===== config.mk =====
export PLATFORM = asap7
export DESIGN_NAME = cfg_switch_ctrl_flat
export DESIGN_NICKNAME = d
export VERILOG_FILES = /design/src/rtl/cfg_switch_ctrl_pkg.sv /design/src/rtl/cfg_switch_ctrl_if.sv /design/src/rtl/cfg_inflight_cnt.sv /design/src/rtl/cfg_switch_ctrl.sv /design/src/flat_wrapper.sv
export SDC_FILE = /design/constraint.sdc
export NUM_CORES = 1
export LEC_CHECK = 0
export ABC_AREA = 1
export BUFFER_PORTS_ARGS = -buffer_cell BUFx2_ASAP7_75t_R
export CORE_MARGIN = 3
export CORE_UTILIZATION = 52
export CORNER = TC
export CTS_CLUSTER_DIAMETER = 50
export DETAILED_ROUTE_END_ITERATION = 10
export PLACE_DENSITY = 0.78
export SYNTH_ARGS = -nofsm -noshare
export SYNTH_HDL_FRONTEND = slang
export SYNTH_SLANG_ARGS = --single-unit

===== constraint.sdc =====
# times in ps, capacitances in fF
create_clock -name clk_i -period 250 [get_ports clk_i]
set_input_delay 25 -clock clk_i [delete_from_list [all_inputs] [get_ports clk_i]]
set_output_delay 25 -clock clk_i [all_outputs]
set_load 0.5 [all_outputs]

===== src/rtl/cfg_switch_ctrl_pkg.sv =====
// -----------------------------------------------------------------------------
// cfg_switch_ctrl_pkg
// Shared definitions for the configuration-switch sequencer and the kernel
// configurator: default widths, the number of legal dataflow configurations,
// the named configuration IDs and the sequencer state encoding.
// -----------------------------------------------------------------------------
package cfg_switch_ctrl_pkg;

  localparam int CFG_ID_W       = 8;  // configuration ID width (configurator input)
  localparam int CFG_NUM_CFG    = 3;  // legal IDs are 1..CFG_NUM_CFG
  localparam int CFG_CNT_W      = 8;  // in-flight token counter width
  localparam int CFG_SETTLE_CYC = 2;  // cycles the new ID settles before streaming

  // Named configuration IDs, shared with the configurator.
  localparam logic [CFG_ID_W-1:0] CFG_ID_1 = CFG_ID_W'(1);
  localparam logic [CFG_ID_W-1:0] CFG_ID_2 = CFG_ID_W'(2);
  localparam logic [CFG_ID_W-1:0] CFG_ID_3 = CFG_ID_W'(3);

  // Sequencer states.
  typedef enum logic [1:0] {
    CFG_UNCFG  = 2'd0,  // no configuration loaded since reset
    CFG_ACTIVE = 2'd1,  // configured, streaming allowed
    CFG_DRAIN  = 2'd2,  // waiting for the network to empty
    CFG_SETTLE = 2'd3   // new ID driven, waiting for it to settle
  } cfg_state_e;

endpackage : cfg_switch_ctrl_pkg


===== src/rtl/cfg_switch_ctrl_if.sv =====
// -----------------------------------------------------------------------------
// cfg_switch_ctrl_if
// Valid/ready request channel carrying a configuration ID from the HWPE
// control slave (master side) into the sequencer (slave side).
//   valid : request valid
//   id    : requested configuration ID
//   ready : sequencer can take a request this cycle
// -----------------------------------------------------------------------------
interface cfg_switch_ctrl_if
  import cfg_switch_ctrl_pkg::*;
#(
  parameter int ID_W = CFG_ID_W
);

  logic            valid;
  logic [ID_W-1:0] id;
  logic            ready;

  modport master (output valid, output id, input  ready);
  modport slave  (input  valid, input  id, output ready);

endinterface : cfg_switch_ctrl_if


===== src/rtl/cfg_inflight_cnt.sv =====
// -----------------------------------------------------------------------------
// cfg_inflight_cnt
// Saturating up/down counter of tokens currently inside the reconfigurable
// network.
//   clk_i, rst_ni : clock, asynchronous active-low reset
//   inc_i         : a token entered the network this cycle
//   dec_i         : a token left the network this cycle
//   cnt_o         : current in-flight count
//   err_o         : this cycle's update would overflow or underflow (the
//                   count holds instead)
// -----------------------------------------------------------------------------
module cfg_inflight_cnt #(
  parameter int CNT_W = 8
) (
  input  logic             clk_i,
  input  logic             rst_ni,
  input  logic             inc_i,
  input  logic             dec_i,
  output logic [CNT_W-1:0] cnt_o,
  output logic             err_o
);

  logic [CNT_W-1:0] cnt_q, cnt_d;
  logic             up, dn;

  // Simultaneous entry and exit leave the count unchanged.
  assign up = inc_i & ~dec_i;
  assign dn = dec_i & ~inc_i;

  always_comb begin
    // NOTE: every signal driven here gets a default first, so no path through
    // the block leaves it unassigned and no latch is inferred.
    cnt_d = cnt_q;
    err_o = 1'b0;
    if (up) begin
      if (cnt_q == '1) err_o = 1'b1;
      else             cnt_d = cnt_q + CNT_W'(1);
    end else if (dn) begin
      if (cnt_q == '0) err_o = 1'b1;
      else             cnt_d = cnt_q - CNT_W'(1);
    end
  end

  // NOTE: clocked state uses non-blocking assignments so every register
  // samples the pre-edge values regardless of block evaluation order.
  always_ff @(posedge clk_i or negedge rst_ni) begin
    if (!rst_ni) cnt_q <= '0;
    else         cnt_q <= cnt_d;
  end

  assign cnt_o = cnt_q;

endmodule : cfg_inflight_cnt


===== src/rtl/cfg_switch_ctrl.sv =====
// -----------------------------------------------------------------------------
// cfg_switch_ctrl
// Upstream sequencer for the kernel configurator. Takes configuration-ID
// requests, waits until the network holds no in-flight tokens, switches the
// ID, holds it for a settle window and then re-enables streaming.
//   clk_i, rst_ni : clock, asynchronous active-low reset
//   req           : request channel (slave modport): valid, id, ready
//   in_fire_i     : token entered network this cycle
//   out_fire_i    : token left network this cycle
//   id_o          : ID driven to the configurator
//   cfg_valid_o   : network configured, input streamer may fire
//   busy_o        : reconfiguration in progress (draining or settling)
//   inflight_o    : current in-flight token count
//   bad_id_o      : one-cycle pulse, an accepted request carried an illegal ID
//   proto_err_o   : sticky, counter over/underflow or in_fire_i while not
//                   configured
// -----------------------------------------------------------------------------
module cfg_switch_ctrl
  import cfg_switch_ctrl_pkg::*;
#(
  parameter int ID_W       = CFG_ID_W,
  parameter int NUM_CFG    = CFG_NUM_CFG,
  parameter int CNT_W      = CFG_CNT_W,
  parameter int SETTLE_CYC = CFG_SETTLE_CYC   // must be >= 1
) (
  input  logic               clk_i,
  input  logic               rst_ni,
  cfg_switch_ctrl_if.slave   req,
  input  logic               in_fire_i,
  input  logic               out_fire_i,
  output logic [ID_W-1:0]    id_o,
  output logic               cfg_valid_o,
  output logic               busy_o,
  output logic [CNT_W-1:0]   inflight_o,
  output logic               bad_id_o,
  output logic               proto_err_o
);

  localparam logic [1:0] ST_UNCFG  = CFG_UNCFG;
  localparam logic [1:0] ST_ACTIVE = CFG_ACTIVE;
  localparam logic [1:0] ST_DRAIN  = CFG_DRAIN;
  localparam logic [1:0] ST_SETTLE = CFG_SETTLE;

  // Settle counter counts SETTLE_CYC-1 down to 0; keep at least one bit.
  localparam int SC_W = (SETTLE_CYC > 1) ? $clog2(SETTLE_CYC) : 1;

  logic [1:0]      state_q, state_d;
  logic [ID_W-1:0] id_q, id_d;
  logic [ID_W-1:0] pend_q, pend_d;
  logic [SC_W-1:0] settle_q, settle_d;
  logic            bad_id_q, bad_id_d;
  logic            proto_err_q, proto_err_d;

  logic [CNT_W-1:0] inflight;
  logic             cnt_err;
  logic             accept;
  logic             id_legal;
  logic             cfg_valid;

  cfg_inflight_cnt #(
    .CNT_W (CNT_W)
  ) u_inflight_cnt (
    .clk_i  (clk_i),
    .rst_ni (rst_ni),
    .inc_i  (in_fire_i),
    .dec_i  (out_fire_i),
    .cnt_o  (inflight),
    .err_o  (cnt_err)
  );

  // Requests are only taken while nothing is being reconfigured; they are
  // never queued, the master simply holds valid until ready returns.
  assign req.ready = (state_q == ST_UNCFG) || (state_q == ST_ACTIVE);
  assign accept    = req.valid && req.ready;
  assign id_legal  = (req.id != '0) && (32'(req.id) <= NUM_CFG);
  assign cfg_valid = (state_q == ST_ACTIVE);

  always_comb begin
    state_d     = state_q;
    id_d        = id_q;
    pend_d      = pend_q;
    settle_d    = settle_q;
    bad_id_d    = 1'b0;
    // Tokens entering an unconfigured network are still counted, but flagged.
    proto_err_d = proto_err_q | cnt_err | (in_fire_i & ~cfg_valid);

    unique case (state_q)
      ST_UNCFG, ST_ACTIVE: begin
        if (accept) begin
          if (!id_legal) begin
            bad_id_d = 1'b1;
          end else if (!((state_q == ST_ACTIVE) && (req.id == id_q))) begin
            // Re-requesting the active ID completes the handshake only.
            pend_d  = req.id;
            state_d = ST_DRAIN;
          end
        end
      end
      ST_DRAIN: begin
        // Switch on the first cycle the registered count shows an empty
        // network; the new ID appears together with the SETTLE state.
        if (inflight == '0) begin
          id_d     = pend_q;
          settle_d = SC_W'(SETTLE_CYC - 1);
          state_d  = ST_SETTLE;
        end
      end
      ST_SETTLE: begin
        if (settle_q == '0) state_d  = ST_ACTIVE;
        else                settle_d = settle_q - SC_W'(1);
      end
      default: state_d = ST_UNCFG;
    endcase
  end

  always_ff @(posedge clk_i or negedge rst_ni) begin
    if (!rst_ni) begin
      state_q     <= ST_UNCFG;
      id_q        <= '0;
      pend_q      <= '0;
      settle_q    <= '0;
      bad_id_q    <= 1'b0;
      proto_err_q <= 1'b0;
    end else begin
      state_q     <= state_d;
      id_q        <= id_d;
      pend_q      <= pend_d;
      settle_q    <= settle_d;
      bad_id_q    <= bad_id_d;
      proto_err_q <= proto_err_d;
    end
  end

  assign id_o        = id_q;
  assign cfg_valid_o = cfg_valid;
  assign busy_o      = (state_q == ST_DRAIN) || (state_q == ST_SETTLE);
  assign inflight_o  = inflight;
  assign bad_id_o    = bad_id_q;
  assign proto_err_o = proto_err_q;

endmodule : cfg_switch_ctrl


===== src/flat_wrapper.sv =====
// flat-port wrapper written by rule: the top's interface ports become plain ports
module cfg_switch_ctrl_flat import cfg_switch_ctrl_pkg::*;
#(
  parameter int ID_W       = CFG_ID_W,
  parameter int NUM_CFG    = CFG_NUM_CFG,
  parameter int CNT_W      = CFG_CNT_W,
  parameter int SETTLE_CYC = CFG_SETTLE_CYC                  
)
  (clk_i, rst_ni, in_fire_i, out_fire_i, id_o, cfg_valid_o, busy_o, inflight_o, bad_id_o, proto_err_o, req_valid, req_id, req_ready);
  cfg_switch_ctrl_if #(.ID_W(ID_W)) req_i ();
  input  logic clk_i;
  input  logic rst_ni;
  input  logic in_fire_i;
  input  logic out_fire_i;
  output logic [ID_W-1:0] id_o;
  output logic cfg_valid_o;
  output logic busy_o;
  output logic [CNT_W-1:0] inflight_o;
  output logic bad_id_o;
  output logic proto_err_o;
  input wire logic [$bits(req_i.valid)-1:0] req_valid;
  input wire logic [$bits(req_i.id)-1:0] req_id;
  output wire logic [$bits(req_i.ready)-1:0] req_ready;
  assign req_i.valid = req_valid;
  assign req_i.id = req_id;
  assign req_ready = req_i.ready;
  cfg_switch_ctrl #(.ID_W(ID_W), .NUM_CFG(NUM_CFG), .CNT_W(CNT_W), .SETTLE_CYC(SETTLE_CYC)) u_core (.clk_i(clk_i), .rst_ni(rst_ni), .req(req_i), .in_fire_i(in_fire_i), .out_fire_i(out_fire_i), .id_o(id_o), .cfg_valid_o(cfg_valid_o), .busy_o(busy_o), .inflight_o(inflight_o), .bad_id_o(bad_id_o), .proto_err_o(proto_err_o));
endmodule

# --- After elaboration in Yosys (flattened, before gate mapping) ---
# Cells that the tools add are included.
# Widths: inputs -> output; s select.
op_classes:
  add_sub_neg: 3
  n_lt_le_gt_ge: 1
  n_eq_ne: 12
  muxes: 20
  bitwise: 9
  reduce_logical: 16
op_table:
  columns: ["op", "count"]
  rows:
  - ["$mux 8", 4]
  - ["$mux 2", 5]
  - ["$mux 1", 9]
  - ["$add 8x1->8 const B", 1]
  - ["$eq 8x8->1", 1]
  - ["$eq 8x8->1 const B", 1]
  - ["$le 8x2->1 const B", 1]
  - ["$logic_not 8->1", 1]
  - ["$ne 2x2->1 const B", 4]
  - ["$reduce_bool 8->1", 1]
  - ["$sub 8x1->8 const B", 1]
  - ["$ne 2x1->1 const B", 3]
  - ["$pmux 2 s3", 1]
  - ["$reduce_and 5->1", 1]
  - ["$eq 2x2->1 const B", 2]
  - ["$not 1->1", 4]
  - ["$reduce_and 2->1", 2]
  - ["$reduce_and 4->1", 1]
  - ["$reduce_bool 2->1", 2]
  - ["$and 1x1->1", 3]
  - ["$logic_and 1x1->1", 3]
  - ["$reduce_and 3->1", 1]
  - ["$eq 2x1->1 const B", 1]
  - ["$logic_not 2->1", 1]
  - ["5 further kinds", 7]
totals:
  ff_bits: 29
  in_bits: 13
  out_inout_bits: 21
  elab_cells: 68

# --- Longest topological paths before layout ---
# Gate-level depths: netlist of run 1.
logic_depth:
  word_depth: 6
  depth_mapped: 10
  mapped_depth_nobuf: 9

# --- By module ---
# From an unflattened synthesis of run 1, not the netlist that was laid out.
unflattened:
  cells_unflattened: 212
  area_unflattened_um2: 28.489
by_module_without_submodules:
  columns: ["module", "instances", "cells_each", "area_each_um2", "seq_area_each_um2"]
  rows:
  - ["cfg_switch_ctrl", 1, 121, 16.782, 7.961]
  - ["cfg_inflight_cnt", 1, 91, 11.708, 3.033]

# --- Worst setup path after synthesis of run 1 ---
# Ideal clock, no wire load.
synth_path:
  kind: "reg-to-reg"
  start: "reg u_core.u_inflight_cnt.cnt_q[1] (netlist: u_core.u_inflight_cnt.cnt_o[1])"
  end: "reg u_core.u_inflight_cnt.cnt_q[6] (netlist: u_core.u_inflight_cnt.cnt_o[6])"
  setup_time_ps: 23.6
  arrival_ps: 240.1
  required_ps: 226.4
  path_slack_ps: -13.8
  stages_incl_launch_ff: 10
  path_buffers: 1
  synth_period_minus_slack_ps: 263.8
  cell_sequence: "DFFASRHQNx1 NOR2x1 NAND2x1 NOR2x1 NAND2x1 INVx1 NOR2x1 BUFx6f NOR2x1 AOI21x1"
synth_via:
  elab_chain_cells: 4
  word_cells_on_any_way: 11
  cone_classes: "add/sub (2); eq/ne (3); mux (4); reduce/logical (2)"
synth_lines:
  columns: ["item", "line", "rtl"]
  rows:
  - ["start, declared", "cfg_inflight_cnt.sv:23", "logic [CNT_W-1:0] cnt_q, cnt_d;"]
  - ["start signal, assigned", "cfg_inflight_cnt.sv:48", "else cnt_q <= cnt_d;"]
  - ["$sub 8x1->8", "cfg_inflight_cnt.sv:40", "else cnt_d = cnt_q - CNT_W'(1);"]
  - ["$mux 8", "cfg_inflight_cnt.sv:39", "if (cnt_q == '0) err_o = 1'b1;"]
  - ["$mux 8", "cfg_inflight_cnt.sv:38", "end else if (dn) begin"]
  - ["$mux 8", "cfg_inflight_cnt.sv:35", "if (up) begin"]
# Several ways; a longest one is shown, not always the timed one. The select of a mux whose other input is x is not followed.
# A chain may end at the register's enable or synchronous reset.

# --- Worst setup path in the final report of run 1 ---
layout_path:
  start: "reg u_core.u_inflight_cnt.cnt_q[3] (netlist: u_core.u_inflight_cnt.cnt_o[3])"
  end: "reg u_core.u_inflight_cnt.cnt_q[7] (netlist: u_core.u_inflight_cnt.cnt_o[7])"
# Same word-level chain as after synthesis.

==> results.sh, run 1 <==
export IMPL_p_switching_mw=0.2954
export IMPL_num_io_pins=34
export IMPL_grt_pass1_wl_mm=1.024
export IMPL_fin_hold_ws_ps=4.333
export IMPL_mostFrequentLayoutCell="BUFx3"
export IMPL_slew_viol_final=0
export IMPL_violations="setup timing"
export IMPL_numCtsBuffers=5
export IMPL_intPower_mw=0.4425
export IMPL_clkPwrFrac=0.145
export IMPL_start_kind="flip-flop"
export IMPL_final_antenna_net_count=0
export IMPL_routed_wl_um=655
export IMPL_clk_pin_slew_ps=31
export IMPL_cp_end_kind="flip-flop"
export IMPL_die_x_um=13.47
export IMPL_p_sw_frac=0.4003
export IMPL_nets=348
export IMPL_dr_first_iter_drc_count=25
export IMPL_critical_path_class="flip-flop to flip-flop"
export IMPL_p_total_mw=0.7379
export IMPL_rsz0062_at_grt="true"
export IMPL_die_height_um=13.47
export IMPL_wl_m3_um=327
export IMPL_tritoncts="built"
export IMPL_clk_path_buf_depth=2
export IMPL_htreeDepth=2
export IMPL_n_antenna_cell=0
export IMPL_r2r_start="u_core.u_inflight_cnt.cnt_o[3]"
export IMPL_via_count=2215
export IMPL_synth_top_area_cell="DFFASRHQNx1"
export IMPL_place_congestion=0.5239
export IMPL_required_ps=283
export IMPL_cellPowerDensity_nw_per_um2=18440
export IMPL_worst_slack_ps=-16.15
export IMPL_drt_wirelength_per_cell_um=1.693
export IMPL_postSynth_asyncResetShare=1.000
export IMPL_setup_viol=14
export IMPL_min_period_ps=266.2
export IMPL_drive_gt1_frac=0.4388
export IMPL_crit_reg2reg_capture="u_core.u_inflight_cnt.cnt_o[7]"
export IMPL_status="complete, but fails checks"
export IMPL_grt_use_total=0.04390
export IMPL_max_slew_margin=0.6009
export IMPL_yosysUniqueCellTypes=31
export IMPL_synth_flop_cell="DFFASRHQNx1"
export IMPL_combPwrFrac=0.601
export IMPL_dr_pass1_iters=4
export IMPL_clkLatencyLatePin_ps=51
export IMPL_tightest_slew_ps=127.7
export IMPL_hold_violations=0
export IMPL_final_cell_mix="BUFx3, BUFx2, NOR2x1"
export IMPL_ir_worst_vdd_mv=5.321
export IMPL_hpwl_um=492.3
export IMPL_arrival_ps=300
export IMPL_fin_setup_tns_ps=-168.0
export IMPL_fin_crit_sh=1.065
export IMPL_yosys_warnings=1
export IMPL_netlist_area_sq_um=29.04
export IMPL_core_region_area_sq_um=51.93
export IMPL_ys_seq_area_frac=0.3785
export IMPL_numClockSinks=29
export IMPL_synth_top_area_frac=0.3785
export IMPL_ys_ff_latch=29
export IMPL_start_util=0.5592
export IMPL_regToRegSetupSlack_ps=-16
export IMPL_grt_overflow_total=0
export IMPL_cts_root_buf="BUFx2"
export IMPL_syn2layout_area_growth_pct=37.80
export IMPL_port_buffers=33
export IMPL_leakagePower_nw=32.72
export IMPL_finClkSkew_ps=4.985
export IMPL_vias_per_cell=5.724
export IMPL_maxCapViolations=0
export IMPL_setup_worst_path_start="u_core.u_inflight_cnt.cnt_o[3]"
export IMPL_grt_pass1_vias=2102
export IMPL_crit_fanout=4
export IMPL_ys_top_cells_by_area="DFFASRHQNx1, NOR2x1, XOR2x2, NAND2x1, AOI21x1"
export IMPL_m2_length_um=215
export IMPL_fmax_ghz=3.757
export IMPL_top_layer="M5"
export IMPL_setup_worst_path_end="u_core.u_inflight_cnt.cnt_o[7]"
export IMPL_grt_max_degree=30
export IMPL_wl_m4_um=70
export IMPL_remaining_drc_errors=0
export IMPL_p_seq_frac=0.254
export IMPL_hold_class="primary input to asynchronous set/reset pin"
export IMPL_dieArea_sq_um=181.5
export IMPL_r2r_cells=9
export IMPL_avgSynthCellArea_sq_um=0.1370
export IMPL_syn_inst=212
export IMPL_rows=26
## synth_stat cells, types with 2 or more instances
| library cell | instances |
|---|---|
| INVx1 | 26 |
| INVx2 | 5 |
| NOR3x1 | 2 |
| NAND2x1 | 20 |
| NAND2x2 | 3 |
| AOI22x1 | 4 |
| NOR2x2 | 3 |
| AO21x1 | 12 |
| BUFx6f | 5 |
| NOR2x1 | 37 |
| AOI21x1 | 13 |
| XOR2x2 | 11 |
| OR3x1 | 3 |
| AND2x2 | 6 |
| AND3x1 | 5 |
| OAI21x1 | 11 |
| DFFASRHQNx1 | 29 |
| NAND3x1 | 4 |
## flip-flops by register name, indices dropped and copies added, names as in the netlist
register / flops
u_core.bad_id_o: 1
u_core.id_o: 8
u_core.pend_q: 8
u_core.proto_err_o: 1
u_core.settle_q: 1
u_core.state_q: 2
u_core.u_inflight_cnt.cnt_o: 8
## critical path, stage by stage, from the launching register on
cell and delay (ps):
DFFASRHQNx1 82, INVx2 18, NAND2x1 18, NOR2x1 16, NAND2x1 17, BUFx3 22
OAI21x1 21, AOI21x1 22, AOI21x1 18, NOR2x2 12
## worst min-delay path by stage
stage / slack (ps) / start / endpoint
2_1_floorplan: 4 / rst_ni / u_core.bad_id_o
3_3_place_gp: 50 / rst_ni / u_core.id_o[4]
3_5_place_dp: 50 / rst_ni / u_core.id_o[4]
4_1_cts: 6 / rst_ni / u_core.proto_err_o
5_1_grt: 6 / req_valid / u_core.bad_id_o
6_report: 4 / rst_ni / u_core.id_o[4]
## routing by layer
layer | track usage | up-vias
M7 | 0 | -
M6 | 0 | 0
M5 | 0.01908 | 0
M4 | 0.01660 | 33
M3 | 0.08766 | 127
M2 | 0.09028 | 1187
M1 | - | 868
## power by group through the flow
stage                     clock [mW]  sequential [mW]  combinational (mW)
after floorplan                    0            0.193               0.264
after global placement             0            0.193               0.391
after detailed placement           0            0.194               0.392
after CTS                      0.107            0.187               0.434
after global routing           0.112            0.190               0.464
final                          0.107            0.187               0.444
## through the flow
stage / instance area (sq um) / worst slack (ps) / instances / util
CTS: 39.21 / -14.89 / 380 / 0.7549
global route: 40.02 / -24.18 / 387 / 0.7706
detailed placement: 36.73 / -19.17 / 357 / 0.7072
finish: 40.02 / -16.15 / 387 / 0.7706
global placement: 36.73 / -17.24 / 357 / 0.7072
floorplan: 30.44 / -6.873 / 240 / -
## cells by family (layout without fill, tap and decap cells)
group                      after synthesis  in the layout  synth area share
buffers and inverters                   42            137            0.1019
adders and majority gates                1              1          0.007028
AOI/OAI and AO/OA                       43             43            0.1637
and+or+nand+nor                         84             84            0.2806
DFF                                     29             29            0.3785
other                                    1             29          0.001506
xor gates and xnor gates                12             12           0.06677
## layout make-up
class	instances	area [sq um]
multi-input cells	140	15.51
fillers	235	11.91
flip-flops and latches	29	10.99
repair buffers	95	8.077
inverters	34	1.793
well taps	52	1.516
tie cells	29	1.268
clock buffers	7	0.7727
clock inverters	1	0.08748
## timing repair
item,in CTS,in global routing
setup buffers,10,7
hold buffers,3,0
pin swaps,10,8
endpoints found under the hold margin,31,0
gates cloned,2,0
gates resized for setup,8,5
endpoints found under the setup margin,20,26
(Power assumes the default switching activity.)
==> run 2, diff against run 1 <==
CORE_UTILIZATION = 62   (was 52)
PLACE_DENSITY = 0.87   (was 0.78)
clock period = 320 ps   (was 250 ps; I/O delays follow)
==> run 2 against run 1 <==
The run now ends clean. Global-route usage is 0.15 points lower. Sequential share of layout area is 4.5 points higher. First-iteration DRC count is 72% higher. Via count is 12% lower. Hold slack better by 1.0 ps. Critical path type unchanged. Highest routed layer unchanged.
==> results.sh, run 2 (synthesized netlist as in run 1, its figures left out) <==
export IMPL_status="finished clean"
export IMPL_final_cell_mix="BUFx2, NOR2x1, DFFASRHQNx1, TIEHIx1, INVx1"
export IMPL_via_count=1952
export IMPL_maxCapViolations=0
export IMPL_crit_chain="NAND2x2, NOR2x2, AOI21x1, NOR2x1, NOR2x1, NAND2x1, NOR3x1, NOR2x2"
export IMPL_post_cts_setup_buffers=0
export IMPL_nets=295
export IMPL_rsz0062_at_grt="false"
export IMPL_grt_max_degree=30
export IMPL_intPower_mw=0.2676
export IMPL_min_period_ps=299.4
export IMPL_fin_crit_sh=0.9357
export IMPL_critical_path_class="flip-flop to flip-flop"
export IMPL_ir_worst_vdd_mv=2.960
export IMPL_leakagePower_nw=23.78
export IMPL_n_antenna_cell=0
export IMPL_start_util=0.6587
export IMPL_required_ps=353
export IMPL_rows=24
export IMPL_htreeDepth=2
export IMPL_max_slew_margin=0.5984
export IMPL_hpwl_um=476.1
export IMPL_p_switching_mw=0.2083
export IMPL_fmax_ghz=3.340
export IMPL_setup_viol=0
export IMPL_cp_num_buf_inv=0
export IMPL_drive_gt1_frac=0.2979
export IMPL_grt_pass1_wl_um=910
export IMPL_syn2layout_area_growth_pct=18.27
export IMPL_grt_pass1_vias=1953
export IMPL_cpPeakStageDelay_ps=84
export IMPL_arrival_ps=333
export IMPL_hold_violations=0
export IMPL_cts_root_buf="BUFx2"
export IMPL_fin_setup_tns_ps=0
export IMPL_cellPowerDensity_nw_per_um2=13860
export IMPL_routed_wl_um=558
export IMPL_cpMaxStageDelayCell="DFFASRHQNx1"
export IMPL_port_buffers=33
export IMPL_finClkSkew_ps=5.072
export IMPL_numCtsBuffers=5
export IMPL_dr_first_iter_drc_count=43
export IMPL_tightest_slew_ps=128.5
export IMPL_vias_per_cell=5.915
export IMPL_slew_viol_final=0
export IMPL_grt_use_total=0.04236
export IMPL_cp_top_family="simple AND/OR/NAND/NOR gates"
export IMPL_cp_end_kind="flip-flop"
export IMPL_clk_path_buf_depth=2
export IMPL_place_ws_ps=26.42
export IMPL_clkPwrFrac=0.143
export IMPL_clkLatencyLatePin_ps=51
export IMPL_p_sw_frac=0.4377
export IMPL_die_x_um=12.84
export IMPL_worst_slack_ps=20.56
export IMPL_remaining_drc_errors=0
export IMPL_dieArea_sq_um=165.0
export IMPL_num_io_pins=34
export IMPL_final_antenna_net_count=0
export IMPL_p_seq_frac=0.319
export IMPL_numClockSinks=29
export IMPL_clk_pin_slew_ps=31
export IMPL_crit_fanout=11
export IMPL_die_height_um=12.84
export IMPL_grt_overflow_total=0
export IMPL_start_kind="flip-flop"
export IMPL_tritoncts="built"
export IMPL_place_congestion=0.5112
export IMPL_combPwrFrac=0.538
export IMPL_mostFrequentLayoutCell="BUFx2"
export IMPL_drt_wirelength_per_cell_um=1.691
export IMPL_dr_pass1_iters=2
export IMPL_core_region_area_sq_um=44.09
export IMPL_hold_class="primary input to flip-flop"
==> run 2: per-stage QoR <==
stage	cell area, sq um	utilization	hold slack [ps]	cells	total power [mW]
2_1_floorplan	30.27	-	10.84	240	0.3566
3_3_place_gp	33.58	0.7616	56.38	321	0.4104
3_5_place_dp	33.58	0.7616	55.71	321	0.4126
4_1_cts	34.35	0.7791	4.578	330	0.4799
5_1_grt	34.35	0.7791	3.219	330	0.4964
6_report	34.35	0.7791	5.373	330	0.4760
==> run 2: layout make-up <==
cell class | count | area [sq um]
Inverter | 34 | 1.764
Clock inverter | 2 | 0.1604
Fill cell | 215 | 9.739
Multi-Input combinational cell | 140 | 15.05
Tap cell | 48 | 1.400
Sequential cell | 29 | 10.99
Clock buffer | 6 | 0.5395
Tie cell | 29 | 1.268
Timing Repair Buffer | 42 | 3.178
==> run 2: layer usage <==
layer / wire, um / up-vias / global-route usage
M1: - / 762 / -
M7: 0 / - / 0
M5: 42 / 0 / 0.01980
M4: 63 / 40 / 0.02115
M2: 178 / 1028 / 0.08272
M6: 0 / 0 / 0
M3: 273 / 122 / 0.08314
==> run 2: worst min-delay path: cells and delay by family <==
family / cells / cell delay (ps)
compound gates: 1 / 9
buf+inv: 1 / 20
simple gates: 1 / 15
==> run 2: final timing paths <==
kind	start	endpoint	slack, ps	depth (start not counted)
worst max-delay path	u_core.u_inflight_cnt.cnt_o[4]	u_core.u_inflight_cnt.cnt_o[7]	21	8
worst min-delay path	req_id[0]	u_core.pend_q[0]	5	3
worst max register to register	u_core.u_inflight_cnt.cnt_o[4]	u_core.u_inflight_cnt.cnt_o[7]	21	8
worst min register to register	u_core.pend_q[0]	u_core.pend_q[0]	57	1
max in group asynchronous	rst_ni	u_core.u_inflight_cnt.cnt_o[7]	276	2
min in group asynchronous	rst_ni	u_core.id_o[4]	11	2
==> run 2: power groups by stage <==
stage                     Sequential (mW)  Combinational, mW  Clock (mW)
final                               0.152              0.256      0.0682
after global routing                0.153              0.271      0.0719
after CTS                           0.152              0.259      0.0688
after detailed placement            0.155              0.258           0
after global placement              0.155              0.256           0
after floorplan                     0.151              0.206           0
==> run 2: what timing repair did <==
| item | CTS | global route |
|---|---|---|
| hold buffers | 1 | 0 |
| hold endpoints to repair | 29 | 0 |
| gates resized for setup | 0 | 0 |
